===== src/rtl/redmule_job_sequencer.sv =====
// Queues RedMulE GEMM job descriptors and runs them one at a time: program the
// operand/size registers over a req/gnt port, write the trigger, then wait for done.
module redmule_job_sequencer #(
    parameter int DEPTH = 4,
    parameter int CNT_W = 16
) (
    input  logic                     clk_i,
    input  logic                     rst_i,
    input  logic                     job_valid_i,
    output logic                     job_ready_o,
    input  logic [143:0]             job_i,
    input  logic                     abort_i,
    output logic                     cfg_req_o,
    input  logic                     cfg_gnt_i,
    output logic [7:0]               cfg_addr_o,
    output logic [31:0]              cfg_wdata_o,
    input  logic                     redmule_done_i,
    output logic                     busy_o,
    output logic                     job_done_o,
    output logic                     err_o,
    output logic [CNT_W-1:0]         jobs_done_cnt_o,
    output logic [$clog2(DEPTH):0]   queue_cnt_o
);

    localparam int PW = $clog2(DEPTH);
    localparam logic [PW:0] FULL_CNT = (PW+1)'(DEPTH);
    localparam logic [2:0]  LAST_IDX = 3'd5;

    typedef enum logic [1:0] {IDLE, CFG, WAIT} state_e;

    state_e             state_q, state_d;
    logic [143:0]       mem_q [DEPTH];
    logic [PW-1:0]      wr_ptr_q, wr_ptr_d, rd_ptr_q, rd_ptr_d;
    logic [PW:0]        cnt_q, cnt_d;
    logic [143:0]       job_q, job_d;
    logic [2:0]         idx_q, idx_d;
    logic               cfg_req_q, cfg_req_d;
    logic [7:0]         cfg_addr_q, cfg_addr_d;
    logic [31:0]        cfg_wdata_q, cfg_wdata_d;
    logic               job_done_q, job_done_d;
    logic               err_q, err_d;
    logic [CNT_W-1:0]   jobs_cnt_q, jobs_cnt_d;

    logic               full, push, pop, head_zero;
    logic [143:0]       head;

    // Register image of a job: {addr, data} for write slot i; slot 5 is the trigger.
    function automatic logic [39:0] reg_write(input logic [2:0] i, input logic [143:0] j);
        case (i)
            3'd0:    reg_write = {8'h00, j[31:0]};
            3'd1:    reg_write = {8'h04, j[63:32]};
            3'd2:    reg_write = {8'h08, j[95:64]};
            3'd3:    reg_write = {8'h0C, j[127:96]};
            3'd4:    reg_write = {8'h10, 16'h0, j[143:128]};
            default: reg_write = {8'h18, 32'h0};
        endcase
    endfunction

    always_comb begin
        full      = (cnt_q == FULL_CNT);
        head      = mem_q[rd_ptr_q];
        head_zero = (head[111:96] == 16'd0) || (head[127:112] == 16'd0) || (head[143:128] == 16'd0);
        push      = job_valid_i && !full && !abort_i;
        pop       = (state_q == IDLE) && (cnt_q != '0) && !abort_i;

        if (abort_i) begin
            wr_ptr_d = '0;
            rd_ptr_d = '0;
            cnt_d    = '0;
        end else begin
            wr_ptr_d = wr_ptr_q + PW'(push);
            rd_ptr_d = rd_ptr_q + PW'(pop);
            cnt_d    = cnt_q + (PW+1)'(push) - (PW+1)'(pop);
        end

        state_d     = state_q;
        job_d       = job_q;
        idx_d       = idx_q;
        cfg_req_d   = cfg_req_q;
        cfg_addr_d  = cfg_addr_q;
        cfg_wdata_d = cfg_wdata_q;
        jobs_cnt_d  = jobs_cnt_q;
        job_done_d  = 1'b0;
        err_d       = 1'b0;

        case (state_q)
            IDLE: begin
                if (pop) begin
                    if (head_zero) begin
                        err_d = 1'b1;
                    end else begin
                        state_d                   = CFG;
                        job_d                     = head;
                        idx_d                     = 3'd0;
                        cfg_req_d                 = 1'b1;
                        {cfg_addr_d, cfg_wdata_d} = reg_write(3'd0, head);
                    end
                end
            end
            CFG: begin
                // Abort wins over a grant arriving in the same cycle.
                if (abort_i) begin
                    state_d   = IDLE;
                    cfg_req_d = 1'b0;
                end else if (cfg_gnt_i) begin
                    if (idx_q == LAST_IDX) begin
                        state_d   = WAIT;
                        cfg_req_d = 1'b0;
                    end else begin
                        idx_d                     = idx_q + 3'd1;
                        {cfg_addr_d, cfg_wdata_d} = reg_write(idx_q + 3'd1, job_q);
                    end
                end
            end
            WAIT: begin
                if (redmule_done_i) begin
                    state_d    = IDLE;
                    job_done_d = 1'b1;
                    jobs_cnt_d = jobs_cnt_q + CNT_W'(1);
                end
            end
            default: state_d = IDLE;
        endcase

        if (redmule_done_i && (state_q != WAIT)) err_d = 1'b1;
    end

    always_ff @(posedge clk_i) begin
        if (push) mem_q[wr_ptr_q] <= job_i;
    end

    always_ff @(posedge clk_i) begin
        if (rst_i) begin
            state_q     <= IDLE;
            wr_ptr_q    <= '0;
            rd_ptr_q    <= '0;
            cnt_q       <= '0;
            job_q       <= '0;
            idx_q       <= '0;
            cfg_req_q   <= 1'b0;
            cfg_addr_q  <= '0;
            cfg_wdata_q <= '0;
            job_done_q  <= 1'b0;
            err_q       <= 1'b0;
            jobs_cnt_q  <= '0;
        end else begin
            state_q     <= state_d;
            wr_ptr_q    <= wr_ptr_d;
            rd_ptr_q    <= rd_ptr_d;
            cnt_q       <= cnt_d;
            job_q       <= job_d;
            idx_q       <= idx_d;
            cfg_req_q   <= cfg_req_d;
            cfg_addr_q  <= cfg_addr_d;
            cfg_wdata_q <= cfg_wdata_d;
            job_done_q  <= job_done_d;
            err_q       <= err_d;
            jobs_cnt_q  <= jobs_cnt_d;
        end
    end

    assign job_ready_o     = !full;
    assign cfg_req_o       = cfg_req_q;
    assign cfg_addr_o      = cfg_addr_q;
    assign cfg_wdata_o     = cfg_wdata_q;
    assign busy_o          = (state_q != IDLE) || (cnt_q != '0);
    assign job_done_o      = job_done_q;
    assign err_o           = err_q;
    assign jobs_done_cnt_o = jobs_cnt_q;
    assign queue_cnt_o     = cnt_q;

endmodule


===== config.mk =====
export PLATFORM = ihp-sg13g2
export DESIGN_NAME = redmule_job_sequencer
export DESIGN_NICKNAME = d
export VERILOG_FILES = /design/src/rtl/redmule_job_sequencer.sv
export SDC_FILE = /design/constraint.sdc
export NUM_CORES = 1
export LEC_CHECK = 0
export BUFFER_PORTS_ARGS = -buffer_cell sg13g2_buf_2
export CORE_ASPECT_RATIO = 1.2
export CORE_MARGIN = 24
export CORE_UTILIZATION = 50
export CTS_BUF_LIST = sg13g2_buf_2
export CTS_CLUSTER_SIZE = 8
export DETAILED_ROUTE_END_ITERATION = 16
export PLACE_DENSITY = 0.7
export SYNTH_ARGS = -nofsm -noshare
export SYNTH_HDL_FRONTEND = slang
export SYNTH_SLANG_ARGS = --single-unit

===== constraint.sdc =====
create_clock -name clk_i -period 3.9 [get_ports clk_i]
set_input_delay 0.39 -clock clk_i [delete_from_list [all_inputs] [get_ports clk_i]]
set_output_delay 0.39 -clock clk_i [all_outputs]
set_load 0.1 [all_outputs]

===== ihp-sg13g2_excerpts/config.mk =====
# Some lines of ihp-sg13g2/config.mk
# The design's config.mk overrides what is set with ?=.
export DONT_USE_CELLS += \
sg13g2_lgcp_1 \
sg13g2_sighold \
sg13g2_slgcp_1 \
sg13g2_dfrbp_2
export MIN_ROUTING_LAYER    ?= Metal2
export MAX_ROUTING_LAYER    ?= Metal5

===== ihp-sg13g2_excerpts/tech.lef =====
# Some lines of ihp-sg13g2/lef/sg13g2_tech.lef
LAYER Metal2
  TYPE ROUTING ;
  DIRECTION VERTICAL ;
  PITCH 0.48 ;
  WIDTH 0.20 ;
END Metal2
LAYER Metal3
  TYPE ROUTING ;
  DIRECTION HORIZONTAL ;
  PITCH 0.42 ;
  WIDTH 0.20 ;
END Metal3
LAYER Metal4
  TYPE ROUTING ;
  DIRECTION VERTICAL ;
  PITCH 0.48 ;
  WIDTH 0.20 ;
END Metal4
LAYER Metal5
  TYPE ROUTING ;
  DIRECTION HORIZONTAL ;
  PITCH 0.42 ;
  WIDTH 0.20 ;
END Metal5
# Some lines of ihp-sg13g2/lef/sg13g2_stdcell.lef
SITE CoreSite
  CLASS CORE ;
  SIZE 0.48 BY 3.78 ;
END CoreSite

===== ihp-sg13g2_excerpts/setRC.tcl =====
# Some lines of ihp-sg13g2/setRC.tcl
# kohm/um and pF/um, for estimates until the routed wires are extracted.
set_layer_rc -layer Metal2 -resistance 2.53519E-03 -capacitance 1.69121E-04
set_layer_rc -layer Metal3 -resistance 1.54329E-03 -capacitance 1.82832E-04
set_layer_rc -layer Metal4 -resistance 6.31424E-04 -capacitance 1.66454E-04
set_layer_rc -layer Metal5 -resistance 6.84051E-04 -capacitance 8.57431E-05
set_wire_rc -signal -resistance 2.07259E-03 -capacitance 1.73072E-04
set_wire_rc -clock -resistance 2.48603E-03 -capacitance 1.44812E-04

===== ihp-sg13g2_excerpts/cells.lib =====
/* Parts of the Liberty data used for synthesis and timing (excerpt, values as in the source). It
   holds, for a selection of cell families, the type with the most total area after synthesis of the
   first run. Some cells of the worst setup path after layout of the first run are included. Delay
   tables are given for some arcs of that path. Of an arc's conditions, only those that set its
   delay on the path are kept. Further tables are examples, with their first few index points only.
   Other cells, attributes and tables are omitted. */
/* ihp-sg13g2/lib/sg13g2_stdcell_typ_1p20V_25C.lib */
library (sg13g2_stdcell_typ_1p20V_25C) {
  delay_model : table_lookup;
  capacitive_load_unit (1,pf);
  leakage_power_unit : "1pW";
  time_unit : "1ns";
  voltage_unit : "1V";
  nom_temperature : 25;
  nom_voltage : 1.2;
  operating_conditions (sg13g2_stdcell_typ_1p20V_25C) {
    process : 1;
    temperature : 25;
    voltage : 1.2;
  }
  power_lut_template (POWER_7x7ds1) {
    variable_1 : input_transition_time;
    variable_2 : total_output_net_capacitance;
  }
  lu_table_template (TIMING_DELAY_7x7ds1) {
    variable_1 : input_net_transition;
    variable_2 : total_output_net_capacitance;
  }
  power_lut_template (passive_POWER_7x1ds1) {
    variable_1 : input_transition_time;
  }
  cell (sg13g2_dfrbpq_1) {
    area : 48.9888;
    cell_leakage_power : 510.516;
    pin (Q) {
      direction : "output";
      function : "IQ";
      max_capacitance : 0.3;
    }
    pin (CLK) {
      direction : "input";
      capacitance : 0.00276968;
      internal_power () {
        rise_power (passive_POWER_7x1ds1) {
          index_1 ("0.0186, 0.0966, 0.174");
          values ( \
            "0.0110468, 0.0106605, 0.0106869" \
          );
        }
      }
    }
    pin (D) {
      direction : "input";
      capacitance : 0.00141962;
    }
    pin (RESET_B) {
      direction : "input";
      capacitance : 0.00508666;
    }
    ff (IQ,IQN) {
      clear : "RESET_B'";
      clocked_on : "CLK";
      next_state : "D";
    }
  }
  cell (sg13g2_mux2_1) {
    area : 18.144;
    cell_leakage_power : 246.339;
    pin (X) {
      direction : "output";
      function : "(!S*A0)+(S*A1)";
      max_capacitance : 0.3;
      internal_power () {
        related_pin : "S";
        rise_power (POWER_7x7ds1) {
          index_1 ("0.0186, 0.0966");
          index_2 ("0.001, 0.0234, 0.039");
          values ( \
            "0.00907677, 0.00945737, 0.00948487", \
            "0.00898543, 0.00934673, 0.00940513" \
          );
        }
      }
    }
    pin (A0) {
      direction : "input";
      capacitance : 0.00278055;
    }
    pin (A1) {
      direction : "input";
      capacitance : 0.00288461;
    }
    pin (S) {
      direction : "input";
      capacitance : 0.00505031;
    }
  }
  cell (sg13g2_mux4_1) {
    area : 38.1024;
    pin (X) {
      direction : "output";
      function : "(A0*(!S0*!S1))+(A1*(S0*!S1))+(A2*(!S0*S1))+(A3*(S0*S1))";
      max_capacitance : 0.3;
      timing () {
        related_pin : "S0";
        timing_sense : negative_unate;
        timing_type : combinational;
        when : "(A2 * !A3 * S1)";
        cell_fall (TIMING_DELAY_7x7ds1) {
          index_1 ("0.0186, 0.0966, 0.174, 0.3294, 0.6408, 1.263, 2.5074");
          index_2 ("0.001, 0.0234, 0.039, 0.0648, 0.108, 0.18, 0.3");
          values ( \
            "0.194835, 0.275779, 0.316005, 0.376246, 0.473544, 0.633285, 0.898353", \
            "0.234428, 0.315231, 0.355565, 0.416041, 0.513167, 0.672991, 0.938279", \
            "0.259685, 0.3404, 0.380296, 0.440952, 0.538142, 0.697789, 0.963171", \
            "0.296848, 0.377372, 0.417106, 0.477745, 0.574825, 0.734406, 0.999884", \
            "0.352369, 0.433161, 0.472763, 0.533236, 0.630368, 0.789764, 1.05485", \
            "0.432988, 0.514317, 0.554269, 0.61458, 0.711835, 0.871289, 1.13639", \
            "0.545097, 0.628162, 0.66899, 0.729649, 0.827378, 0.987331, 1.25271" \
          );
        }
      }
    }
    pin (A0) {
      direction : "input";
      capacitance : 0.0027824;
    }
    pin (A1) {
      direction : "input";
      capacitance : 0.00275974;
    }
    pin (A2) {
      direction : "input";
      capacitance : 0.00278105;
    }
    pin (A3) {
      direction : "input";
      capacitance : 0.00284281;
    }
    pin (S0) {
      direction : "input";
      capacitance : 0.00824878;
    }
    pin (S1) {
      direction : "input";
      capacitance : 0.00501805;
    }
  }
  cell (sg13g2_nand2_1) {
    area : 7.2576;
    cell_leakage_power : 81.2456;
    pin (Y) {
      direction : "output";
      function : "!(A*B)";
      max_capacitance : 0.3;
      timing () {
        related_pin : "B";
        timing_sense : negative_unate;
        timing_type : combinational;
        cell_fall (TIMING_DELAY_7x7ds1) {
          index_1 ("0.0186, 0.0966, 0.174, 0.3294, 0.6408, 1.263, 2.5074");
          index_2 ("0.001, 0.0234, 0.039, 0.0648, 0.108, 0.18, 0.3");
          values ( \
            "0.0350609, 0.128175, 0.191859, 0.297118, 0.473446, 0.766725, 1.25585", \
            "0.0596944, 0.16506, 0.229528, 0.335047, 0.5114, 0.805367, 1.2942", \
            "0.0739712, 0.196359, 0.264002, 0.370969, 0.547623, 0.84148, 1.33094", \
            "0.0923331, 0.247586, 0.323694, 0.43819, 0.618674, 0.913244, 1.40263", \
            "0.116725, 0.327295, 0.421046, 0.55329, 0.750662, 1.05624, 1.54838", \
            "0.151386, 0.445147, 0.56843, 0.735453, 0.970356, 1.31214, 1.83084", \
            "0.202186, 0.606791, 0.781096, 1.00635, 1.30755, 1.72415, 2.31785" \
          );
        }
      }
    }
    pin (A) {
      direction : "input";
      capacitance : 0.00288593;
    }
    pin (B) {
      direction : "input";
      capacitance : 0.00297812;
    }
  }
}

Word-level counts from Yosys, hierarchy flattened

Memory sizes are Yosys's and may differ from the RTL's. A register that Yosys moved wholly into a read port is not among the register bits.
Index checks and enable logic that the tools add are counted.
Widths: inputs -> output; s select.

Flip-flop bits (word level): 215
Latch bits: 0
RAM bits: 576
ROM bits: 0
Input port bits: 150
Output and inout bits: 64
Word-level logic and storage cells: 103
Memories: 1

$add $sub $neg: 6
$mul: 0
Divide/modulo/power cells: 0
Magnitude comparators: 0
Eq/ne operators: 17
Shift operators: 0
Muxes and demuxes: 40
Bitwise operators: 2
Reductions and logical operators: 25

Memories:

| name  | depth | bits a word | rd ports | clocked after Yosys merged registers in | wr ports | line | RTL |
|---|---|---|---|---|---|---|---|
| mem_q | 4     | 144         | 1        | 1                                       | 1        | 32   | `logic [143:0] mem_q [DEPTH];` |

Operators by type and width:

| operator              | number |
|---|---|
| $pmux 37 s5           | 1 |
| $mux 32               | 5 |
| $pmux 32 s2           | 1 |
| $logic_not 16->1      | 3 |
| $mux 8                | 5 |
| $add 16x1->16 const B | 1 |
| $pmux 8 s2            | 1 |
| $mux 3                | 5 |
| $mux 2                | 7 |
| $ne 2x2->1 const B    | 7 |
| $mux 1                | 12 |
| $reduce_and 5->1      | 2 |
| $eq 3x3->1 const B    | 3 |
| $eq 3x2->1 const B    | 2 |
| $ne 3x3->1 const B    | 2 |
| $pmux 2 s3            | 1 |
| $pmux 3 s2            | 1 |
| $reduce_and 6->1      | 1 |
| $logic_and 1x1->1     | 5 |
| $add 2x1->2           | 2 |
| $reduce_bool 2->1     | 2 |
| $reduce_or 2->1       | 2 |
| $add 3x1->3           | 1 |
| $add 3x1->3 const B   | 1 |
| other kinds (13)      | 17 |

Logic depth before layout (Yosys ltp)

Gate-level depths: netlist of the first run.

Word-level depth: 7
Mapped depth: 13
Gate-level depth less buffers: 6

Worst setup path before layout of the first run

OpenSTA, ideal clock, no wires.

Path kind: flip-flop to flip-flop
Start: register cnt_q[0], in the netlist queue_cnt_o[0]
End: register cfg_wdata_q[10], in the netlist cfg_wdata_o[10]
Library setup time: 0.122 ns
Arrival time: 1.656 ns
Required time: 3.778 ns
Setup slack: 2.122 ns
Stages on the path, launching flop included: 11
Buffers on the path: 4
Clock period less this slack: 1.778 ns
Cell sequence: dfrbpq_1 -> buf_2 -> nor3_1 -> nand2b_2 -> a221oi_1 -> nand4_1 -> buf_4 -> nand2_2 -> buf_8 -> buf_16 -> mux2_1

Cells in the longest elaborated chain, start to end: 5

RTL lines:

| what                            | line | RTL |
|---|---|---|
| from (decl)                     | 34   | `logic [PW:0] cnt_q, cnt_d;` |
| from (signal assigned)          | 150  | `cnt_q <= cnt_d;` |
| $reduce_bool 3->1               | 64   | `pop = (state_q == IDLE) && (cnt_q != '0) && !abort_i;` |
| $logic_and 1x1->1 (2 in series) | 64   |  |
| $ne 2x2->1 (no line)            | -    |  |
| $reduce_and 6->1 (no line)      | -    |  |
| to (signal assigned)            | 155  | `cfg_wdata_q <= cfg_wdata_d;` |
| to (decl)                       | 39   | `logic [31:0] cfg_wdata_q, cfg_wdata_d;` |

No other way between the ends.
A chain may end at the register's enable or synchronous reset.

Cells and area after synthesis of the first run, for the excerpt's cell types

Cells by type:

| cell                          | number | area (µm²) |
|---|---|---|
| dfrbpq_1                      | 785    | 38456.2 |
| mux2_1                        | 617    | 11194.8 |
| mux4_1                        | 152    | 5791.6 |
| nand2_1                       | 319    | 2315.2 |
| types not in the excerpt (31) | 730    | 8146.5 |
| all cells                     | 2603   | 65904.3 |

Slew, load and delay along the final worst setup path of the first run

With extracted wires. A load is pins plus wire; the timer also models wire resistance, so a delay can differ from the table's value at that load.

Path kind: flip-flop to flip-flop
Launch clock arrival: 0.7252 ns

Arc by arc:

| cell     | timing arc | transitions  | input wire delay (ns) | slew at the input (ns) | load capacitance (pF) | arc delay (ns) |
|---|---|---|---|---|---|---|
| dfrbpq_1 | CLK -> Q   | rise -> rise | 0.0000                | 0.0557                 | 0.0428                | 0.2932 |
| buf_1    | A -> X     | rise -> rise | 0.0003                | 0.1781                 | 0.0675                | 0.2931 |
| buf_1    | A -> X     | rise -> rise | 0.0021                | 0.2786                 | 0.0770                | 0.3411 |
| mux4_1   | S0 -> X    | rise -> fall | 0.0006                | 0.3168                 | 0.0174                | 0.3524 |
| nor4_2   | A -> Y     | fall -> rise | 0.0003                | 0.0886                 | 0.0048                | 0.1566 |
| nand4_1  | A -> Y     | rise -> fall | 0.0000                | 0.1101                 | 0.0252                | 0.2892 |
| nand4_1  | A -> Y     | fall -> rise | 0.0008                | 0.3000                 | 0.0087                | 0.1242 |
| buf_4    | A -> X     | rise -> rise | 0.0001                | 0.1014                 | 0.0605                | 0.1627 |
| buf_1    | A -> X     | rise -> rise | 0.0024                | 0.0763                 | 0.0239                | 0.1418 |
| buf_1    | A -> X     | rise -> rise | 0.0003                | 0.1039                 | 0.0323                | 0.1759 |
| buf_1    | A -> X     | rise -> rise | 0.0005                | 0.1376                 | 0.0384                | 0.2024 |
| nand2_1  | B -> Y     | rise -> fall | 0.0006                | 0.1622                 | 0.0058                | 0.0974 |
| a21oi_1  | A2 -> Y    | fall -> rise | 0.0001                | 0.0593                 | 0.0049                | 0.0931 |

Arrival time: 3.4565 ns
Required time: 4.5047 ns
Setup slack: 1.0482 ns

==> flow_metrics.tcl, run 1 <==
set metrics [dict create \
    drv_slew 0 \
    fill_cells 6409 \
    p_seq_frac 0.712 \
    syn_avg_cell_area_sq_um 25.3 \
    setup_slack_ns 1.05 \
    fin_setup_tns_ns 0 \
    numCtsBuffers 224 \
    htreeDepth 5 \
    fmax_mhz 351 \
    hold_viol_final 0 \
    swShare 0.182 \
    period_share 0.731 \
    finalSetupViolations 0 \
    pre_cts_ws_ns 1.08 \
    antenna_found_initial 1 \
    failed_checks "max-fanout violations" \
    crit_arrival_ns 3.46 \
    grt_overflow 0 \
    yosysTopAreaCell "dfrbpq_1" \
    intPower_mw 14.3 \
    vias 23694 \
    metal2_length_um 74300 \
    finalPower_mw 17.5 \
    p_switching_mw 3.19 \
    cts_tree "done" \
    drtIter0Drc 1156 \
    cp_max_fo 8 \
    cts_resized 0 \
    end_kind "flop" \
    crit_required_ns 4.51 \
    yosys_warnings 1 \
    crit_type "flop to flop" \
    drt-wirelength-per-cell_um 31.8 \
    max_slew_margin 0.667 \
    fin_util 0.596 \
    area_growth_pct 17.7 \
    core_area_sq_um 130000 \
    pin_count 214 \
    track_usage 0.101 \
    drtPass1Iterations 5 \
    holdWs_ns 0.210 \
    ys_ff_latch 785 \
    hold_class "input port to flop" \
    io_buffer_count 208 \
    synthCells 2603 \
    layout-drive-gt1-share 0.118 \
    num-nets-final 4189 \
    p_leak_nw 3730 \
    dp.cells 3664 \
    start_util 0.506 \
    synth-seq-area-share 0.584 \
    rsz0062_at_grt "no" \
    wirelength_um 132000 \
    yosysTopAreaCellShare 0.584 \
    grt_pass1_vias 25710 \
    synth.distinct_cells 35 \
    cts.path.max_buffers 4 \
    drcViolationCount 0 \
    maxCapViolCount 0 \
    fanout_violations 1 \
    grt_max_degree 17 \
    antenna_left 0 \
    nWellTaps 0 \
    post_cts.repair.setup_buffers 0 \
    tightest_slew_ns 0.834 \
    fp.dieH_um 446 \
    finClkSkew_ns 0.0538 \
    dp_hpwl_um 103000 \
    postPlaceCellArea_sq_um 72500 \
    peakVddDrop_mv 4.25 \
    start_kind "flop" \
    clock_sinks 785 \
    rows 104 \
    power_density_nw_per_um2 226 \
    cts-root-buf "buf_2" \
    syn_area_sq_um 65900 \
    avgViaCountPerCell 5.73 \
    finalNonFillerCells 4136 \
    metal3_length_um 54500 \
    pwr-share-comb 0.101 \
    wl_metal4_um 2990 \
    cts.clk_slew.worst_paths_ns 0.06 \
    status "complete, but fails checks" \
    grt_pass1_wl_um 197000 \
    clock_latency_ns 0.76 \
    die-width_um 379 \
    final_cell_area_sq_um 77600 \
    reg2reg_depth 12 \
    fin_crit_ns 2.85 \
    p_clk_frac 0.188 \
    fp.dieArea_sq_um 169000 \
    synth_area_leaders "dfrbpq_1 (58%), mux2_1 (17%), mux4_1 (8.8%)" \
    hold_depth 3 \
    routabilityCongestion 0.523 \
]
[final timing paths]
kind               startpoint           end  slack, ns
setup / recovery  rd_ptr_q[0]     job_q[60]       1.05
setup reg to reg  rd_ptr_q[0]     job_q[60]       1.05
hold / removal      job_i[47]  mem_q[2][47]       0.21
hold reg to reg     job_q[76]     job_q[76]       0.31
[power groups by stage]
stage               registers, mW  logic [mW]  clock network, mW
finish                       12.5        1.76               3.29
global route                 12.5        1.91               3.66
CTS                          12.5        1.76               3.27
detailed placement           12.7        1.64                  0
global placement             12.6        1.61                  0
floorplan                    12.6        1.21                  0
[per-layer routing]
metal | global-route usage | vias up | part of all wire
Metal2 | 0.261 | 11024 | 0.56
Metal4 | 0.00205 | 4 | 0.023
Metal3 | 0.151 | 401 | 0.41
Metal5 | 0 | - | 0.000076
Metal1 | - | 12265 | -
[layout by cell type, fill, tap and decap left out, types with 9 or more instances in the layout]
| master | count |
|---|---|
| a21oi_1 | 180 |
| a221oi_1 | 33 |
| and2_1 | 15 |
| buf_1 | 269 |
| buf_2 | 461 |
| dfrbpq_1 | 785 |
| dlygate4sd3_1 | 149 |
| inv_1 | 87 |
| mux2_1 | 617 |
| mux4_1 | 152 |
| nand2_1 | 319 |
| nand3_1 | 15 |
| nand4_1 | 11 |
| nor2_1 | 62 |
| nor2b_1 | 61 |
| nor3_1 | 36 |
| nor4_2 | 12 |
| o21ai_1 | 29 |
| tiehi | 785 |
| xnor2_1 | 9 |
| xor2_1 | 11 |
[final cells by class]
cell class / instances / area, sq um / area share
flip-flops and latches: 785 / 38500 / 0.496
multi-input cells: 1586 / 24300 / 0.313
repair buffers: 641 / 6410 / 0.0827
tie cells: 790 / 5730 / 0.0739
clock buffers: 239 / 2170 / 0.0280
clock inverters: 83 / 464 / 0.00599
inverters: 11 / 59.9 / 0.000772
diodes: 1 / 5.44 / 0.0000702
[repair_timing]
action                                 CTS  global route
hold buffers                           148             1
setup endpoints to repair                0             0
endpoints found under the hold margin  592             3
[cell families after synthesis]
group | Yosys count | synth area share
and+or+nand+nor | 550 | 0.0690
muxes | 769 | 0.258
buffers and inverters | 230 | 0.0483
other | 2 | 0.000220
DFF | 785 | 0.584
xor gates and xnor gates | 20 | 0.00440
AOI/OAI and AO/OA | 247 | 0.0369
[cells in the mapped netlist]
library cell  instances
tielo                 1
nand4_1              11
a22oi_1               4
a21oi_1             180
and2_1               15
nor3_1               36
nor3_2                3
buf_4                19
dfrbpq_1            785
a221oi_1             33
buf_16                7
nand2b_2              1
or3_1                 2
nand2_2               2
nand3_1              15
inv_1                11
a21o_1                1
nor4_1                2
buf_2                45
o21ai_1              29
xnor2_1               9
buf_1                84
nand2_1             319
xor2_1               11
or2_1                 1
buf_8                64
nand2b_1              1
nand3b_1              3
nor2_1               62
tiehi                 1
mux2_1              617
nor2b_1              61
nor4_2               12
and4_1                4
mux4_1              152
[critical path, stage by stage, from the launching register on]
cell      delay (ns)
dfrbpq_1        0.29
buf_1           0.29
buf_1           0.34
mux4_1          0.35
nor4_2          0.16
nand4_1         0.29
nand4_1         0.12
buf_4           0.16
buf_1           0.14
buf_1           0.18
buf_1           0.20
nand2_1         0.10
a21oi_1         0.09
[state kept, by name, indices dropped and copies added (netlist names), 2 cells and up]
name / cells
state_q: 2
jobs_done_cnt_o: 16
cfg_wdata_o: 32
job_q: 144
queue_cnt_o: 3
rd_ptr_q: 2
wr_ptr_q: 2
idx_q: 3
mem_q: 576
cfg_addr_o: 2
No activity file was read; power rests on OpenSTA's default activity.
==> inputs of run 2 (changes only) <==
Settings changed: ABC_AREA from default to 1, PLACE_DENSITY 0.7 to 0.73.
Clock period 3.9 ns to 2.3 ns, I/O delays scaled along.
==> run 2 against run 1 <==
Effect of this change:
- the flow still finishes with violations (max-fanout violations)
- synthesized area grew 0.33%
- combinational power grew 57%
- power grew 66%
- clock skew grew 0.0034 ns
- first-iteration DRC count grew 79%
- register-to-register slack lost 0.87 ns
- worst hold slack lost 0.079 ns
==> flow_metrics.tcl, run 2 <==
set metrics [dict create \
    tightest_slew_ns 0.591 \
    cts.clk_slew.worst_paths_ns 0.06 \
    nWellTaps 0 \
    grt_pass1_vias 31932 \
    netlist_top_cells_count "nand2_1 (988), dfrbpq_1 (785), o21ai_1 (733)" \
    dp_hpwl_um 115000 \
    period_share 0.922 \
    peakVddDrop_mv 8.79 \
    die-width_um 380 \
    finalNonFillerCells 5978 \
    crit_arrival_ns 2.72 \
    finalSetupViolations 0 \
    synth_top_flop_cell "dfrbpq_1" \
    status "complete, but fails checks" \
    crit_required_ns 2.90 \
    start_util 0.507 \
    max_slew_margin 0.764 \
    antenna_cells 0 \
    vias 33112 \
    fin_crit_ns 2.12 \
    hold_viol_final 0 \
    io_buffer_count 208 \
    numCtsBuffers 227 \
    regMostFlops "mem_q" \
    drtIter0Drc 2068 \
    antenna_left 0 \
    rsz0062_at_grt "no" \
    syn_avg_cell_area_sq_um 15.9 \
    avgViaCountPerCell 5.54 \
    drtPass1Iterations 5 \
    start_kind "flop" \
    fmax_mhz 472 \
    routabilityCongestion 0.503 \
    layout-drive-gt1-share 0.0915 \
    setup_slack_ns 0.180 \
    grt_max_degree 17 \
    fanout_violations 1 \
    finClkSkew_ns 0.0572 \
    clock_latency_ns 0.76 \
    critical-path-top-delay-family "buffers and inverters" \
    cp_max_fo 8 \
    yosys.cell_count.top_type "nand2_1" \
    final_cell_mix "nand2_1 (985), dfrbpq_1 (785), tiehi (785)" \
    dp.cells 5360 \
    grt_pass1_wl_um 220000 \
    synth.distinct_cells 30 \
    power_density_nw_per_um2 354 \
    synth-seq-area-share 0.582 \
    drt-wirelength-per-cell_um 25.1 \
    yosysTopAreaCell "dfrbpq_1" \
    hold_class "input port to flop" \
    antenna_found_initial 0 \
    htreeDepth 5 \
    wirelength_um 150000 \
    pin_count 214 \
    max_stage_delay_ns 0.23 \
    grt_overflow 0 \
    ys_ff_latch 785 \
    fp.dieArea_sq_um 170000 \
    synthCells 4165 \
    failed_checks "max-fanout violations" \
    cp_slowest_cell "dfrbpq_1" \
    crit_type "flop to flop" \
    cts-root-buf "buf_2" \
    crit_chain "inv_2 -> buf_2 -> buf_1 -> a21oi_1 -> a22oi_1 -> nor2_1 -> nand2_1 -> nor2_1 -> nand2_2 -> nand3_1 -> buf_4 -> buf_4 -> buf_4 -> buf_2 -> nor2_1 -> nor3_1" \
    drv_slew 0 \
    p_leak_nw 3390 \
    fin_util 0.631 \
    core_area_sq_um 130000 \
    track_usage 0.110 \
    fp.dieH_um 446 \
    syn_area_sq_um 66100 \
    drcViolationCount 0 \
    area_growth_pct 24.5 \
    end_kind "flop" \
    finalPower_mw 29.1 \
    maxCapViolCount 0 \
    pre_cts_ws_ns 0.00212 \
    cts.path.max_buffers 4 \
    yosysTopAreaCellShare 0.582 \
    fin_setup_tns_ns 0 \
    num-nets-final 6028 \
    synth_area_leaders "dfrbpq_1 (58%), nand2_1 (11%), o21ai_1 (10%)" \
    rows 104 \
    largest_register_ffs 576 \
    clock_sinks 785 \
    r2r_slack_ns 0.18 \
    cts_tree "done" \
    yosys_warnings 1 \
    final_common_cell "nand2_1" \
    crit_buf_inv 7 \
]
-- run 2: cell types whose count changed in the layout (fill, tap and decap cells not counted), moves of 39 or more --
| cell | before | now |
|---|---|---|
| buf_1 | 269 | 455 |
| a21oi_1 | 180 | 391 |
| buf_2 | 461 | 500 |
| o21ai_1 | 29 | 733 |
| nand3_1 | 15 | 67 |
| nor2_1 | 62 | 268 |
| a22oi_1 | 4 | 148 |
| dlygate4sd3_1 | 149 | 288 |
| mux4_1 | 152 | 0 |
| mux2_1 | 617 | 0 |
| nand2_1 | 319 | 985 |
| inv_1 | 87 | 391 |
-- run 2: tightest hold or removal path, cell delays in order --
cell and delay [ns]:
dlygate4sd3_1 0.36, buf_2 0.07, inv_1 0.10, o21ai_1 0.08
-- run 2: power by group --
group          internal (mW)  total (mW)  switching (mW)
Combinational           1.07        2.77            1.70
Sequential              20.1        20.7           0.530
Clock                   2.18        5.67            3.49
-- run 2: what timing repair did --
item	in CTS	in global routing
setup buffers	0	1
setup endpoints to repair	1	65
pin swaps	0	1
endpoints found under the hold margin	605	480
hold buffers	150	138
cloned	0	0
gates resized for setup	1	13
-- run 2: logic make-up after synthesis --
logic type | synth area share
DFF | 0.582
other | 0.000220
AOI/OAI and AO/OA | 0.181
and+or+nand+nor | 0.166
xor gates and xnor gates | 0.000659
buffers and inverters | 0.0709
-- run 2: routing by layer --
metal   track usage  wire length, um
Metal5            0               56
Metal4      0.00296             7210
Metal3        0.174            64100
Metal2        0.273            78500
-- run 2: metrics by stage --
| step | hold slack (ns) | cell area [sq um] |
|---|---|---|
| after floorplan | 0.266 | 71800 |
| final | 0.131 | 82300 |
| after CTS | 0.00717 | 80000 |
| after global placement | 0.277 | 74900 |
| after detailed placement | 0.281 | 74900 |
| after global routing | 0.00951 | 82300 |
-- run 2: worst paths after layout --
check / startpoint / end / cells past startpoint
setup / recovery: rd_ptr_q[1] / job_q[96] / 16
hold / removal: job_i[51] / mem_q[3][51] / 4
setup reg to reg: rd_ptr_q[1] / job_q[96] / 16
hold reg to reg: mem_q[2][19] / mem_q[2][19] / 2
-- run 2: layout make-up --
class / count / area (sq um)
clock buffer: 241 / 2190
clock inverter: 88 / 494
fill: 6836 / 48100
inverter: 312 / 1710
multi-input combinational: 2738 / 23000
sequential: 785 / 38500
tie: 790 / 5730
timing repair buffer: 1024 / 10800
